File: config.mk
export PLATFORM = ihp-sg13g2
export DESIGN_NAME = direction_controller
export DESIGN_NICKNAME = d
export VERILOG_FILES = /design/src/rtl/snake_pkg.sv /design/src/rtl/dir_fifo.sv /design/src/rtl/direction_controller.sv
export SDC_FILE = /design/constraint.sdc
export NUM_CORES = 1
export LEC_CHECK = 0
export BUFFER_PORTS_ARGS = -buffer_cell sg13g2_buf_2
export CAP_MARGIN = 5
export CELL_PAD_IN_SITES_DETAIL_PLACEMENT = 0
export CELL_PAD_IN_SITES_GLOBAL_PLACEMENT = 2
export CORE_ASPECT_RATIO = 1.5
export CORE_MARGIN = 25
export CORE_UTILIZATION = 41
export DETAILED_ROUTE_END_ITERATION = 8
export PLACE_DENSITY_LB_ADDON = 0.1
export SYNTH_ARGS = -nofsm -noshare
export SYNTH_HDL_FRONTEND = slang
export SYNTH_SLANG_ARGS = --single-unit
File: constraint.sdc
create_clock -name i_clk -period 2.1 [get_ports i_clk]
set_input_delay 0.63 -clock i_clk [delete_from_list [all_inputs] [get_ports i_clk]]
set_output_delay 0.63 -clock i_clk [all_outputs]
set_load 0.005 [all_outputs]
File: src/rtl/snake_pkg.sv
// Shared direction encoding for the snake game core (input front-end, main, board/body logic).
// Latency: n/a (types and pure functions only).
// Backpressure: n/a.
package snake_pkg;

  // UP/DOWN and LEFT/RIGHT differ only in bit 1, so opposite() is a single XOR.
  typedef enum logic [1:0] {
    DIR_UP    = 2'd0,
    DIR_LEFT  = 2'd1,
    DIR_DOWN  = 2'd2,
    DIR_RIGHT = 2'd3
  } dir_t;

  function automatic dir_t opposite(input dir_t x);
    return dir_t'(x ^ 2'b10);
  endfunction

endpackage

File: src/rtl/dir_fifo.sv
// Synchronous FIFO of pending turn directions, DEPTH entries of dir_t.
// Latency: a push is visible in head/tail/count one edge later; all outputs come from registers.
// Backpressure: a push while full is only accepted when a pop happens on the same edge; otherwise ignored.
module dir_fifo
  import snake_pkg::*;
#(
  parameter int DEPTH = 4,
  localparam int AW = $clog2(DEPTH),
  localparam int CW = $clog2(DEPTH + 1)
) (
  input  logic          i_clk,
  input  logic          i_reset,
  input  logic          i_push,
  input  dir_t          i_push_dat,
  input  logic          i_pop,
  output dir_t          o_head,
  output dir_t          o_tail,
  output logic [CW-1:0] o_count
);

  localparam logic [CW-1:0] FULL_CNT = CW'(DEPTH);

  dir_t          r_mem [DEPTH];
  logic [AW-1:0] r_wr_ptr;
  logic [AW-1:0] r_rd_ptr;
  logic [CW-1:0] r_count;

  logic w_do_push;
  logic w_do_pop;

  // When full, the slot being popped this edge is the one written, so push-with-pop is safe.
  assign w_do_pop  = i_pop && (r_count != '0);
  assign w_do_push = i_push && ((r_count != FULL_CNT) || w_do_pop);

  // Storage write; contents need no reset since count qualifies every read.
  always_ff @(posedge i_clk) begin
    if (w_do_push) begin
      r_mem[r_wr_ptr] <= i_push_dat;
    end
  end

  // Pointers and occupancy.
  always_ff @(posedge i_clk) begin
    if (i_reset) begin
      r_wr_ptr <= '0;
      r_rd_ptr <= '0;
      r_count  <= '0;
    end else begin
      if (w_do_push) r_wr_ptr <= r_wr_ptr + AW'(1);
      if (w_do_pop)  r_rd_ptr <= r_rd_ptr + AW'(1);
      case ({w_do_push, w_do_pop})
        2'b10:   r_count <= r_count + CW'(1);
        2'b01:   r_count <= r_count - CW'(1);
        default: r_count <= r_count;
      endcase
    end
  end

  assign o_head  = r_mem[r_rd_ptr];
  assign o_tail  = r_mem[r_wr_ptr - AW'(1)];
  assign o_count = r_count;

endmodule

File: src/rtl/direction_controller.sv
// Key front-end: w/a/s/d press detection, turn legality check, turn queue, game-step tick.
// Latency: press pushed at the first edge seeing the rising key; queued turn reaches dir on the next tick edge.
// Backpressure: none upstream (keys cannot stall); full queue or reversal rejects the press with a dropped pulse.
module direction_controller
  import snake_pkg::*;
#(
  parameter int   DEPTH    = 4,
  parameter int   TICK_DIV = 8,
  parameter dir_t INIT_DIR = DIR_RIGHT,
  localparam int  PW       = $clog2(DEPTH + 1),
  localparam int  CNTW     = (TICK_DIV > 2) ? $clog2(TICK_DIV) : 1
) (
  input  logic          i_clk,
  input  logic          i_reset,
  input  logic          i_w,
  input  logic          i_a,
  input  logic          i_s,
  input  logic          i_d,
  input  logic          i_enable,
  output logic          o_tick,
  output dir_t          o_dir,
  output logic [PW-1:0] o_pending,
  output logic          o_dropped
);

  localparam logic [CNTW-1:0] CNT_LAST = CNTW'(TICK_DIV - 1);
  localparam logic [PW-1:0]   FULL_CNT = PW'(DEPTH);

  logic [3:0]      r_key_q;
  logic [CNTW-1:0] r_cnt;
  logic            r_tick;
  dir_t            r_dir;
  logic            r_dropped;

  logic [3:0]    w_keys;
  logic [3:0]    w_press;
  logic          w_cand_vld;
  dir_t          w_cand;
  dir_t          w_ref;
  dir_t          w_head;
  dir_t          w_tail;
  logic [PW-1:0] w_count;
  logic          w_wrap;
  logic          w_pop;
  logic          w_full;
  logic          w_same;
  logic          w_opp;
  logic          w_push;
  logic          w_drop;

  // Bit order w,a,s,d from MSB; press is a rising level per key.
  assign w_keys  = {i_w, i_a, i_s, i_d};
  assign w_press = w_keys & ~r_key_q;

  // Pick a single candidate by priority w > a > s > d; the rest are discarded silently.
  always_comb begin
    w_cand_vld = 1'b1;
    w_cand     = DIR_UP;
    if (w_press[3])      w_cand = DIR_UP;
    else if (w_press[2]) w_cand = DIR_LEFT;
    else if (w_press[1]) w_cand = DIR_DOWN;
    else if (w_press[0]) w_cand = DIR_RIGHT;
    else                 w_cand_vld = 1'b0;
  end

  // Legality is judged against the last queued turn, or the live direction when nothing is queued.
  assign w_ref  = (w_count != '0) ? w_tail : r_dir;
  assign w_same = (w_cand == w_ref);
  assign w_opp  = (w_cand == opposite(w_ref));
  assign w_full = (w_count == FULL_CNT);

  assign w_wrap = i_enable && (r_cnt == CNT_LAST);
  assign w_pop  = w_wrap && (w_count != '0);

  assign w_push = w_cand_vld && !w_same && !w_opp && (!w_full || w_pop);
  assign w_drop = w_cand_vld && !w_same && (w_opp || (w_full && !w_pop));

  dir_fifo #(
    .DEPTH (DEPTH)
  ) u_fifo (
    .i_clk      (i_clk),
    .i_reset    (i_reset),
    .i_push     (w_push),
    .i_push_dat (w_cand),
    .i_pop      (w_pop),
    .o_head     (w_head),
    .o_tail     (w_tail),
    .o_count    (w_count)
  );

  // Key history, step counter, tick strobe, live direction and drop pulse.
  always_ff @(posedge i_clk) begin
    if (i_reset) begin
      // All-ones history means a key held through reset must be re-pressed.
      r_key_q   <= 4'b1111;
      r_cnt     <= '0;
      r_tick    <= 1'b0;
      r_dir     <= INIT_DIR;
      r_dropped <= 1'b0;
    end else begin
      r_key_q   <= w_keys;
      r_tick    <= w_wrap;
      r_dropped <= w_drop;
      if (!i_enable || w_wrap) r_cnt <= '0;
      else                     r_cnt <= r_cnt + CNTW'(1);
      if (w_pop) r_dir <= w_head;
    end
  end

  assign o_tick    = r_tick;
  assign o_dir     = r_dir;
  assign o_pending = w_count;
  assign o_dropped = r_dropped;

endmodule

# [Yosys cells after proc, flatten, opt, wreduce, memory -nomap -nowiden]
# Memory sizes are Yosys's and may differ from the RTL's. A register that Yosys moved wholly into a read port is not among the register bits.
# Cells that the tools add are included.
[word_totals] n_memories=1 ramBits=8 input_bits=7 regBits=16 output_inout_bits=7 word_cells=57
[memory_table] name="u_fifo.r_mem" depth=4 width=2 rd=2 rd_clocked_by_memory_dff=1 wr=1 line_no="dir_fifo.sv:23" text="dir_t r_mem [DEPTH];"
[classes] reduce_logical=21 add_sub_neg=6 n_mux=12 bitwise_logic=3 eq_ne=7
[op_table] op="two-way mux 2 bit" count=5
[op_table] op="logical AND 1 bit" count=9
[op_table] op="adder 3 x 1 -> 3 bit (second input constant)" count=2
[op_table] op="== test 3 bit (second input constant)" count=2
[op_table] op="two-way mux 1 bit" count=6
[op_table] op="one-hot mux 3 bit (2 select lines)" count=1
[op_table] op="zero test 1 bit" count=5
[op_table] op="adder 2 x 1 -> 2 bit (second input constant)" count=2
[op_table] op="AND 4 bit" count=1
[op_table] op="== test 2 bit" count=2
[op_table] op="logical OR 1 bit" count=4
[op_table] op="NOT 4 bit" count=1
[op_table] op="!= test 3 bit (second input constant)" count=1
[op_table] op="nonzero test 3 bit" count=1
[op_table] op="subtractor 3 x 1 -> 3 bit (second input constant)" count=1
[op_table] op="== test 2 x 1 -> 1 bit (second input constant)" count=1
[op_table] op="== test 2 bit (second input constant)" count=1
[op_table] op="nonzero test 2 bit" count=1
[op_table] op="OR reduction 2 bit" count=1
[op_table] op="subtractor 2 x 1 -> 2 bit (second input constant)" count=1
[op_table] op="NOT 1 bit" count=1

# [Depth between registers and ports, before layout]
# Gate-level depths: netlist (run 1).
[depth] depth_word=14 mapped_depth=7 ltp_nobuf=6

# [Hierarchy]
# A second synthesis (run 1) with hierarchy kept.
[hier_totals] hier_cells=136 hier_area_um2=2616.3
[by_module_without_submodules] module="dir_fifo" instances=1 area_per_inst_um2=1587.6 cells_each=75 seq_area_each_um2=832.8
[by_module_without_submodules] module="direction_controller" instances=1 area_per_inst_um2=1028.8 cells_each=61 seq_area_each_um2=538.9

# [Least setup slack after synthesis (run 1)]
# Ideal clock, no wire load.
[synth_path] path_kind="input to register" start="input port i_d" end="memory u_fifo.r_mem[0][1] (netlist name)" setup_ns=0.123 t_arrival_ns=1.507 t_required_ns=1.977 path_stages=6 n_path_buf=0 slack_ns=0.470 cell_sequence="nand2b_1 > o21ai_1 > a21oi_2 > nor4_2 > and2_1 > mux2_1"
[synth_between] elab_chain_len=13 word_cells_on_any_way=19 classes_between="eq/ne (2); mux (10); bitwise (1); reduce/logical (6)"
[synth_lines] item="start: declaration" line_no="direction_controller.sv:18" text="input logic i_d,"
[synth_lines] item="AND 4 bit *" line_no="direction_controller.sv:53" text="assign w_press = w_keys & ~r_key_q;"
[synth_lines] item="two-way mux 2 bit" line_no="direction_controller.sv:62" text="else if (w_press[0]) w_cand = DIR_RIGHT;"
[synth_lines] item="two-way mux 2 bit" line_no="direction_controller.sv:61" text="else if (w_press[1]) w_cand = DIR_DOWN;"
[synth_lines] item="two-way mux 2 bit" line_no="direction_controller.sv:60" text="else if (w_press[2]) w_cand = DIR_LEFT;"
[synth_lines] item="two-way mux 2 bit" line_no="direction_controller.sv:59" text="if (w_press[3]) w_cand = DIR_UP;"
[synth_lines] item="== test 2 bit" line_no="direction_controller.sv:68" text="assign w_same = (w_cand == w_ref);"
[synth_lines] item="zero test 1 bit" line_no="direction_controller.sv:75" text="assign w_push = w_cand_vld && !w_same && !w_opp && (!w_full || w_pop);"
[synth_lines] item="logical AND 1 bit (3 in a row)" line_no="direction_controller.sv:75"
[synth_lines] item="logical AND 1 bit" line_no="dir_fifo.sv:33" text="assign w_do_push = i_push && ((r_count != FULL_CNT) || w_do_pop);"
[synth_lines] item="two-way mux 1 bit" line_no="dir_fifo.sv:37" text="if (w_do_push) begin"
[synth_lines] item="two-way mux 1 bit (implied by the code)" line_no="dir_fifo.sv:38" text="r_mem[r_wr_ptr] <= i_push_dat;"
[synth_lines] item="end: declaration" line_no="dir_fifo.sv:23"
# Every way passes the cells marked *; elsewhere a longest branch is shown, timed or not.

# [Worst setup path in the final report (run 1)]
[layout_path] start="input port i_d" end="memory u_fifo.r_mem[2][1] (netlist name)"
# The elaborated chain is that of the path after synthesis.

==> results of run 1 <==
## worst max-delay path, cell delays in order
cell and delay, ns:
buf_2 0.06, nand2b_1 0.09, o21ai_1 0.18, a21oi_2 0.15, nor4_2 0.28, and2_1 0.18
mux2_1 0.17
## cell families after synthesis
group                     synth area share, %
and+or+nand+nor                          22.3
DFF                                      51.3
muxes                                    17.1
xor gates and xnor gates                 4.67
AOI/OAI and AO/OA                        2.78
buffers and inverters                    1.61
other                                   0.292
## cell usage after synthesis (all sizes together) (4+ instances only)
library cell / number / area (um^2)
and2: 4 / 36.3
nand2: 5 / 36.3
a21oi: 4 / 41.7
mux4: 4 / 152
nand2b: 5 / 45.4
or2: 6 / 54.4
dfrbpq: 26 / 1270
xnor2: 6 / 87.1
nor3: 8 / 72.6
nor2b: 4 / 39.9
mux2: 15 / 272
nor2: 13 / 94.3
## metrics by stage
step / hold slack [ns] / worst slack, ns / utilization (%)
after floorplan: 0.281 / 0.470 / -
after global placement: 0.310 / 0.250 / 48.8
after detailed placement: 0.318 / 0.228 / 48.8
after CTS: 0.332 / 0.435 / 50.2
after global routing: 0.354 / 0.309 / 50.2
final: 0.326 / 0.448 / 50.2
## registers in the layout, indices dropped and copies added, names as in the netlist
signal / cells
o_dropped: 1
r_key_q: 4
r_cnt: 3
u_fifo.r_wr_ptr: 2
u_fifo.r_rd_ptr: 2
u_fifo.o_count: 3
o_dir: 2
u_fifo.r_mem: 8
o_tick: 1
## area by class of cell
class                      instances  area share (%)
tie                               26            6.59
sequential                        26            44.5
clock buffer                       5            2.53
multi-input combinational         92            40.6
clock inverter                     2           0.380
timing repair buffer              16            4.88
inverter                           3           0.570
## worst min path at each step
stage                          end  depth (start not counted)     start  slack (ns)
after global placement    r_cnt[0]                          1  r_cnt[0]        0.31
after detailed placement  r_cnt[0]                          1  r_cnt[0]        0.32
after global routing      r_cnt[0]                          1  r_cnt[0]        0.35
final                     r_cnt[0]                          1  r_cnt[0]        0.33
after CTS                 r_cnt[0]                          1  r_cnt[0]        0.33
after floorplan           r_cnt[0]                          1  r_cnt[0]        0.28
## layer usage
layer | global-route usage, % | share of wire, %
Metal5 | 0 | 0
Metal4 | 0 | 0.98
Metal3 | 4.92 | 39
Metal2 | 9.70 | 60
## power by group through the flow
stage / clock, W / combinational [W] / sequential [W]
final: 0.000196 / 0.000207 / 0.000796
after global routing: 0.000221 / 0.000230 / 0.000803
after CTS: 0.000201 / 0.000210 / 0.000797
after detailed placement: 0 / 0.000208 / 0.000806
after global placement: 0 / 0.000208 / 0.000805
after floorplan: 0 / 0.000176 / 0.000787
==> key figures, run 1 <==
Detailed routing
  – DRC violations left: 0
  – Metal4 WL: 38 um
  – Pre-antenna DRT Iters: 4
  – Initial drt markers: 68
  – Final ANT Viol Nets: 0
  – Routed length on Metal2: 2330 um
  – Routed vias: 950
  – Number of vias per cell: 5.59
  – Routed WL: between 3000 and 4000 um
  – DR WL/cell: 22.7 um
  – Metal3 wire length: 1490 um

Hold path
  – Worst hold path type: reg2reg

STA
  – Pins over their fanout limit: 0
  – Fmax achieved: about 600 MHz
  – Transition time of the tightest slew-check pin: 0.275 ns
  – Setup_tns: 0 ns
  – Relative slew slack: 89.0%
  – Clk_skew: roughly 0.0044 ns
  – Crit share post-route: around four fifths
  – Final Max Tran Viols: 0
  – Hold Vio Cnt, Final: 0
  – RSZ-0062 raised after global routing: false
  – Final setup violation count: 0
  – Fin crit period: 1.65 ns

Placed design
  – Placed Area: 2780 um^2
  – Post-DP HPWL: 3130 um
  – Routability cong.: 0.509
  – Buffers on Ports: 13
  – Placed Cells: about 160

Critical path
  – Reg-to-reg endpoint: u_fifo.r_mem[2][1]
  – Worst Path Required: 2.18 ns
  – CP Launch Type: input pin
  – Data arrival time of the worst path: approximately 1.7 ns
  – R2r setup slk: 0.54 ns
  – CP max FO: 5
  – Crit end category: flop
  – CP endpoint: u_fifo.r_mem[2][1]
  – Reg-to-Reg Start: u_fifo.r_wr_ptr[0]
  – Critical Path Source: i_d
  – Worst reg2reg path depth: 6
  – Type of the worst setup path: in2reg

Final layout
  – Final nets: 177
  – Fin area: between 2000 and 3000 um^2
  – Cell Count, Final, Fillers Out: 170
  – Multi-input gate area: between 1000 and 1500 um^2
  – Share of cells above drive strength 1: 13.5%
  – Fill count: 343
  – Reg area: 1270 um^2
  – Area grow syn2layout: 15.3%
  – Ant diodes: 0
  – Highest-count cells in the layout ignoring fill and taps: dfrbpq_1, tiehi, mux2_1

Clock tree
  – Worst-Skew Late Latency: 0.20 ns
  – Clock Path Buffers: 2
  – Post-CTS setup buffer count: 0
  – TritonCTS Buffers: 5
  – CTS resizes: 0
  – CTS tree: built
  – Clock transition at the registers of the reported paths: 0.05 ns
  – Root Buffer: buf_4
  – H-tree depth: 2
  – Clock sinks: 26
  – Post-CTS Hold Buffers: 0

Power
  – Pint: 0.000967 W
  – Sw Share: 19.4%
  – PD cells: 419 nW/um^2
  – Leak pwr: 186 nW
  – Clk pwr share: 16.4%
  – Comb power frac: between 10% and 20%
  – Total power: ~0.0012 W
  – Maximum VDD drop: a little under 4000 uV
  – Flop pwr share: about 66%
  – Sw Pwr: 0.000233 W

Die
  – Die area: 16500 um^2
  – Tapcells: 0
  – Core box area: 5700 um^2
  – Die Height: 145 um
  – Placement Rows: 24
  – Die width: 114 um
  – Starting Density: 43.5%
  – IO Pins: 14

Synth
  – Most used DFF post-synth: dfrbpq_1
  – Mapped Area: about 2500 um^2
  – Register area share after synthesis: 51.3%
  – Netlist cell types: 28
  – Seq cells post-synth: 26
  – Avg Cell Area, Syn: between 15 and 20 um^2
  – Synth Warn #: 1
  – Synth Instances: ~130

GRT
  – Antenna violations before repair: 0
  – Grt ovf: 0
  – GRT Total Usage: 3.54%
  – Vias in the first global route: 1004
  – First-pass GRT wire length: 6310 um
  – Largest net degree at the start of global routing: 9

Job
  – Max-cap violation count: 0

Run status
  – Status: complete, no violations
No activity file was read; power rests on OpenSTA's default activity.
==> inputs of run 2 (changes only) <==
--- a/config.mk
+++ b/config.mk
@@ -5,13 +5,14 @@
 export SDC_FILE = /design/constraint.sdc
 export NUM_CORES = 1
 export LEC_CHECK = 0
+export ABC_AREA = 1
 export BUFFER_PORTS_ARGS = -buffer_cell sg13g2_buf_2
 export CAP_MARGIN = 5
 export CELL_PAD_IN_SITES_DETAIL_PLACEMENT = 0
 export CELL_PAD_IN_SITES_GLOBAL_PLACEMENT = 2
 export CORE_ASPECT_RATIO = 1.5
 export CORE_MARGIN = 25
-export CORE_UTILIZATION = 41
+export CORE_UTILIZATION = 34
 export DETAILED_ROUTE_END_ITERATION = 8
 export PLACE_DENSITY_LB_ADDON = 0.1
 export SYNTH_ARGS = -nofsm -noshare
==> constraint.sdc (replaced) <==
create_clock -name i_clk -period 1.45 [get_ports i_clk]
set_input_delay 0.435 -clock i_clk [delete_from_list [all_inputs] [get_ports i_clk]]
set_output_delay 0.435 -clock i_clk [all_outputs]
set_load 0.005 [all_outputs]
==> key figures, run 2 <==
GRT
  – Antenna violations before repair: 0
  – Grt ovf: 0
  – First-pass GRT wire length: approximately 7600 um
  – GRT Total Usage: 3.76%
  – Largest net degree at the start of global routing: 9
  – Vias in the first global route: 1250

Critical path
  – Worst reg2reg path depth: 15
  – Worst Path Required: 1.53 ns
  – CP max FO: 4
  – Bufs and invs on worst path: 5
  – R2r setup slk: 0.04 ns
  – Crit-path most repeated cell: nand2_2
  – CP Launch Type: input pin
  – Crit end category: flop
  – WP depth: 16
  – Type of the worst setup path: in2reg
  – Crit-path cells: buf_16 > inv_8 > nor2_2 > o21ai_1 > a21oi_2 > inv_2 > nand2_2 > nand2_2 > nand2_2 > nand2_2 > nor2_2 > buf_2 > nand2_2 > buf_1 > nand3_1 > a21oi_2
  – Slowest stage delay, CP: between 0.1 and 0.15 ns
  – Data arrival time of the worst path: 1.50 ns
  – Reg-to-Reg Start: u_fifo.r_wr_ptr[0]
  – Crit-path leading delay family: simple AND/OR/NAND/NOR gates
  – CP max stage cell: a21oi_2
  – Reg-to-reg endpoint: u_fifo.o_count[1]

Die
  – IO Pins: 14
  – Tapcells: 0
  – Core box area: between 7000 and 8000 um^2
  – Starting Density: 35.8%
  – Die width: 121 um
  – Die area: 19000 um^2
  – Die Height: 157 um
  – Placement Rows: 27

STA
  – Relative slew slack: slightly above 90%
  – Hold Vio Cnt, Final: 0
  – RSZ-0062 raised after global routing: true
  – Transition time of the tightest slew-check pin: 0.184 ns
  – Final Max Tran Viols: 0
  – Fmax achieved: 702 MHz
  – Fin crit period: 1.43 ns
  – Final setup violation count: 0
  – Clk_skew: 0.00415 ns
  – Crit share post-route: 98.3%
  – Hold WS: approximately 0.28 ns
  – Pins over their fanout limit: 0

Final layout
  – Share of cells above drive strength 1: 26.1%
  – Highest-count cells in the layout ignoring fill and taps: buf_1, tiehi, dfrbpq_1
  – Fill count: around 460
  – Most flops, register: u_fifo.r_mem
  – Largest regs: u_fifo.r_mem (8), r_key_q (4)
  – Area grow syn2layout: 29.4%
  – Commonest non-fill, non-tap cell in the layout: buf_1
  – Largest register FFs: 8
  – Final nets: 264
  – Ant diodes: 0
  – Multi-input gate area: 1200 um^2
  – Cell Count, Final, Fillers Out: 257
  – Reg area: around 1300 um^2

Placed design
  – Routability cong.: 0.472
  – Placed Cells: approximately 240
  – Post-DP HPWL: about 3900 um
  – Buffers on Ports: 13

Power
  – Flop pwr share: a little under three fifths
  – PD cells: 659 nW/um^2
  – Leak pwr: 254 nW
  – Maximum VDD drop: 6080 uV
  – Pint: 0.00156 W
  – Clk pwr share: 13.4%
  – Sw Share: 28.9%
  – Comb power frac: between 30% and 40%
  – Total power: approximately 0.0022 W
  – Sw Pwr: 0.000635 W

Clock tree
  – Worst-Skew Late Latency: 0.20 ns
  – Clock sinks: 26
  – CTS tree: built
  – H-tree depth: 2
  – Clock transition at the registers of the reported paths: 0.05 ns
  – Root Buffer: buf_4
  – Post-CTS Hold Buffers: 0
  – TritonCTS Buffers: 5
  – Clock Path Buffers: 2

Synth
  – Mapped Area: 2580 um^2
  – Most used DFF post-synth: dfrbpq_1
  – Register area share after synthesis: about half
  – Synth Warn #: 1
  – Synth Instances: ~180
  – Commonest cells post-synth: nand2_1, dfrbpq_1, inv_1
  – Area leader, netlist: dfrbpq_1
  – Synth area leaders: dfrbpq_1, nand2_1, nand3_1
  – Cell with the most instances after synthesis: nand2_1
  – Netlist cell types: 20
  – Post-synth top area share: 49.4%
  – Avg Cell Area, Syn: between 10 and 15 um^2
  – Seq cells post-synth: 26

Detailed routing
  – Initial drt markers: a little under 80
  – Number of vias per cell: 5.02
  – Routed vias: roughly 1300
  – Pre-antenna DRT Iters: 4
  – Final ANT Viol Nets: 0
  – Routed WL: 5010 um
  – DR WL/cell: 19.5 um
  – DRC violations left: 0

Hold path
  – Worst hold path type: reg2reg
  – Min-delay src: r_cnt[0]
  – Endpoint, Worst Hold: r_cnt[0]
  – Cells on Worst Hold Path: 1

Job
  – Max-cap violation count: 0

Run status
  – Status: complete, no violations
[run 2: worst max-delay path by stage]
stage / startpoint / end / slack (ns)
2_1_floorplan: i_w / u_fifo.o_count[0] / 0.04
3_3_place_gp: i_d / u_fifo.o_count[2] / -0.16
3_5_place_dp: i_d / u_fifo.o_count[2] / -0.18
4_1_cts: u_fifo.r_wr_ptr[1] / u_fifo.o_count[2] / 0.009
5_1_grt: u_fifo.r_wr_ptr[0] / u_fifo.o_count[1] / -0.09
6_report: i_d / u_fifo.o_count[1] / 0.02
[run 2: final cells by class]
type,instances,share of cell area (%)
clock inverters,2,0.327
repair buffers,44,12.1
clock buffers,5,2.18
flip-flops and latches,26,38.3
tie cells,26,5.66
multi-input cells,127,36.1
inverters,27,5.28
[run 2: worst reg2reg max path: cells and delay by family, from the launching register on]
family | cells | stage delay, ns
simple gates | 11 | 0.71
buf+inv | 3 | 0.29
flops | 1 | 0.24
compound gates | 1 | 0.05
[run 2: cell families (layout without fill, tap and decap cells)]
kind of cell / count (synthesis) / count (layout) / share of synthesized area [%]
buffers and inverters: 28 / 78 / 6.55
flip-flops: 26 / 26 / 49.4
XOR/XNOR: 2 / 2 / 1.13
AO/OA/AOI/OAI: 26 / 26 / 9.37
other: 1 / 26 / 0.282
AND/OR/NAND/NOR: 99 / 99 / 33.2
[run 2: what timing repair did]
item | in CTS | in global routing
hold endpoints to repair | 0 | 0
pin swaps | 0 | 17
endpoints found under the setup margin | 1 | 13
gates resized for setup | 1 | 27
setup buffers | 0 | 6
[run 2: metal layers]
layer	global-route usage, %	wire length, um
Metal4	0	66
Metal3	5.19	1870
Metal2	10.4	3070
Metal5	0	0
[run 2: metrics by stage]
| step | cell area, um^2 | setup slack [ns] | util, % | TNS (ns) |
|---|---|---|---|---|
| final | 3330 | 0.0245 | 46.3 | 0 |
| after CTS | 3140 | 0.00948 | 43.7 | 0 |
| after global placement | 3060 | -0.163 | 42.5 | -1.54 |
| after global routing | 3330 | -0.0880 | 46.3 | -0.467 |
| after detailed placement | 3060 | -0.175 | 42.5 | -1.87 |
| after floorplan | 2760 | 0.0376 | - | 0 |
[run 2: power by group through the flow]
stage                     logic [W]  registers, W  clock network, W
after floorplan            0.000380       0.00122                 0
after global placement     0.000554       0.00124                 0
after detailed placement   0.000561       0.00124                 0
after CTS                  0.000564       0.00123          0.000304
after global routing       0.000745       0.00124          0.000332
final                      0.000672       0.00123          0.000294
==> inputs of run 3 (changes only) <==
--- a/config.mk
+++ b/config.mk
@@ -8,11 +8,11 @@
 export ABC_AREA = 1
 export BUFFER_PORTS_ARGS = -buffer_cell sg13g2_buf_2
 export CAP_MARGIN = 5
-export CELL_PAD_IN_SITES_DETAIL_PLACEMENT = 0
-export CELL_PAD_IN_SITES_GLOBAL_PLACEMENT = 2
+export CELL_PAD_IN_SITES_DETAIL_PLACEMENT = 1
+export CELL_PAD_IN_SITES_GLOBAL_PLACEMENT = 1
 export CORE_ASPECT_RATIO = 1.5
 export CORE_MARGIN = 25
-export CORE_UTILIZATION = 34
+export CORE_UTILIZATION = 41
 export DETAILED_ROUTE_END_ITERATION = 8
 export PLACE_DENSITY_LB_ADDON = 0.1
 export SYNTH_ARGS = -nofsm -noshare
==> key figures, run 3 (synthesis results as in run 2) <==
Run status
  – Status: complete, no violations

Clock tree
  – Root Buffer: buf_4
  – Worst-Skew Late Latency: 0.20 ns
  – Clock Path Buffers: 2
  – H-tree depth: 2
  – TritonCTS Buffers: 5
  – CTS tree: built
  – Clock transition at the registers of the reported paths: ~0.050 ns
  – Clock sinks: 26

STA
  – Post-route setup slack: 0.0273 ns
  – Transition time of the tightest slew-check pin: 0.192 ns
  – Fmax achieved: 703 MHz
  – Hold Vio Cnt, Final: 0
  – Relative slew slack: 92.3%
  – Clk_skew: between 0.004 and 0.005 ns
  – Final setup violation count: 0
  – Hold WS: just under 0.3 ns
  – Crit share post-route: approximately 98%
  – Final Max Tran Viols: 0
  – Fin crit period: 1.42 ns
  – Pins over their fanout limit: 0
  – Setup_tns: 0 ns
  – RSZ-0062 raised after global routing: true

Critical path
  – Data arrival time of the worst path: 1.50 ns
  – CP max FO: 5
  – Type of the worst setup path: in2reg
  – R2r setup slk: between 0.02 and 0.03 ns
  – CP Launch Type: input pin
  – Crit end category: flop
  – Worst Path Required: 1.52 ns

Final layout
  – Area grow syn2layout: 30.1%
  – Ant diodes: 0
  – Fin util: 55.6%
  – Highest-count cells in the layout ignoring fill and taps: buf_1, tiehi, nand2_1, dfrbpq_1, inv_1
  – Commonest non-fill, non-tap cell in the layout: buf_1
  – Fill count: 459
  – Share of cells above drive strength 1: 24.4%
  – Final nets: 269
  – Largest regs: u_fifo.r_mem (8), r_key_q (4)
  – Most flops, register: u_fifo.r_mem
  – Largest register FFs: 8

Detailed routing
  – Metal4 WL: 186 um
  – Routed WL: 5500 um
  – Number of vias per cell: 5.02
  – Routed vias: 1314
  – Pre-antenna DRT Iters: 4
  – Metal3 wire length: between 1500 and 2000 um
  – Initial drt markers: 78
  – Final ANT Viol Nets: 0
  – Routed length on Metal2: 3540 um
  – DR WL/cell: 21.0 um
  – DRC violations left: 0

Power
  – Total power: 0.00224 W
  – PD cells: 670 nW/um^2
  – Maximum VDD drop: 4690 uV
  – Leak pwr: 152 nW

Die
  – Die width: 115 um
  – Die Height: 147 um
  – Starting Density: 42.7%
  – Placement Rows: 25
  – Die area: 16900 um^2
  – Core box area: 6030 um^2
  – IO Pins: 14
  – Tapcells: 0

Placed design
  – Routability cong.: 0.444
  – Pre-CTS setup slack: -0.218 ns
  – Buffers on Ports: 13
  – Post-DP HPWL: 4350 um

GRT
  – Grt ovf: 0
  – Antenna violations before repair: 0
  – Vias in the first global route: 1329
  – First-pass GRT wire length: ~8600 um
  – GRT Total Usage: 4.73%
  – Largest net degree at the start of global routing: 9

Job
  – Max-cap violation count: 0

Hold path
  – Worst hold path type: reg2reg
[run 3: cell count changes in the layout (fill, tap and decap cells not counted)]
cell     delta
a21oi_2     +1
buf_2       +2
nand2_1     +5
nor3_1      +1
a21oi_1     -1
buf_1       +3
nand2_2     -5
nor3_2      -1
[run 3: final cells by class]
cell class / count / area [um^2] / area share, %
tie: 26 / 189 / 5.63
multi-input combinational: 127 / 1180 / 35.3
sequential: 26 / 1280 / 38.1
timing repair buffer: 49 / 443 / 13.2
clock inverter: 2 / 10.9 / 0.325
clock buffer: 5 / 72.6 / 2.16
inverter: 27 / 176 / 5.25
[run 3: per-layer routing]
metal | part of all wire (%) | track usage [%]
Metal2 | 64 | 13.7
Metal3 | 32 | 5.85
Metal4 | 3.4 | 0.250
Metal5 | 0 | 0
[run 3: report_power, final]
| part | total [W] | switching [W] | internal, W |
|---|---|---|---|
| clock | 0.000296 | 0.000164 | 0.000132 |
| sequential | 0.00122 | 0.0000757 | 0.00115 |
| combinational | 0.000725 | 0.000417 | 0.000308 |
| total | 0.00224 | 0.000657 | 0.00159 |
[run 3: timing repair]
action	in CTS	in global routing
endpoints found under the setup margin	11	13
setup buffers	0	11
resized for setup	2	21
pin swaps	0	12
hold buffers	0	0
[run 3: worst paths after layout]
check                startpoint                 to  cells after the start
max                         i_s  u_fifo.o_count[0]                     14
min                    r_cnt[0]           r_cnt[0]                      1
max reg2reg  u_fifo.r_wr_ptr[0]  u_fifo.o_count[0]                     16
min reg2reg            r_cnt[0]           r_cnt[0]                      1
[run 3: metrics by stage]
step / cells / area, um^2
final: 262 / 3350
after global routing: 262 / 3350
after floorplan: 207 / 2760
after global placement: 244 / 3060
after detailed placement: 244 / 3060
after CTS: 251 / 3150
[run 3: worst max-delay path, cell delays in order]
cell and delay [ns]:
buf_2 0.07, inv_1 0.05, o21ai_1 0.12, a21oi_2 0.11, nand3_1 0.06, nand2_2 0.09, nand2_2 0.05, nand2_2 0.07
inv_1 0.05, nand2_2 0.10, nand2_2 0.07, nand2_2 0.07, xnor2_1 0.09, nor2_1 0.06
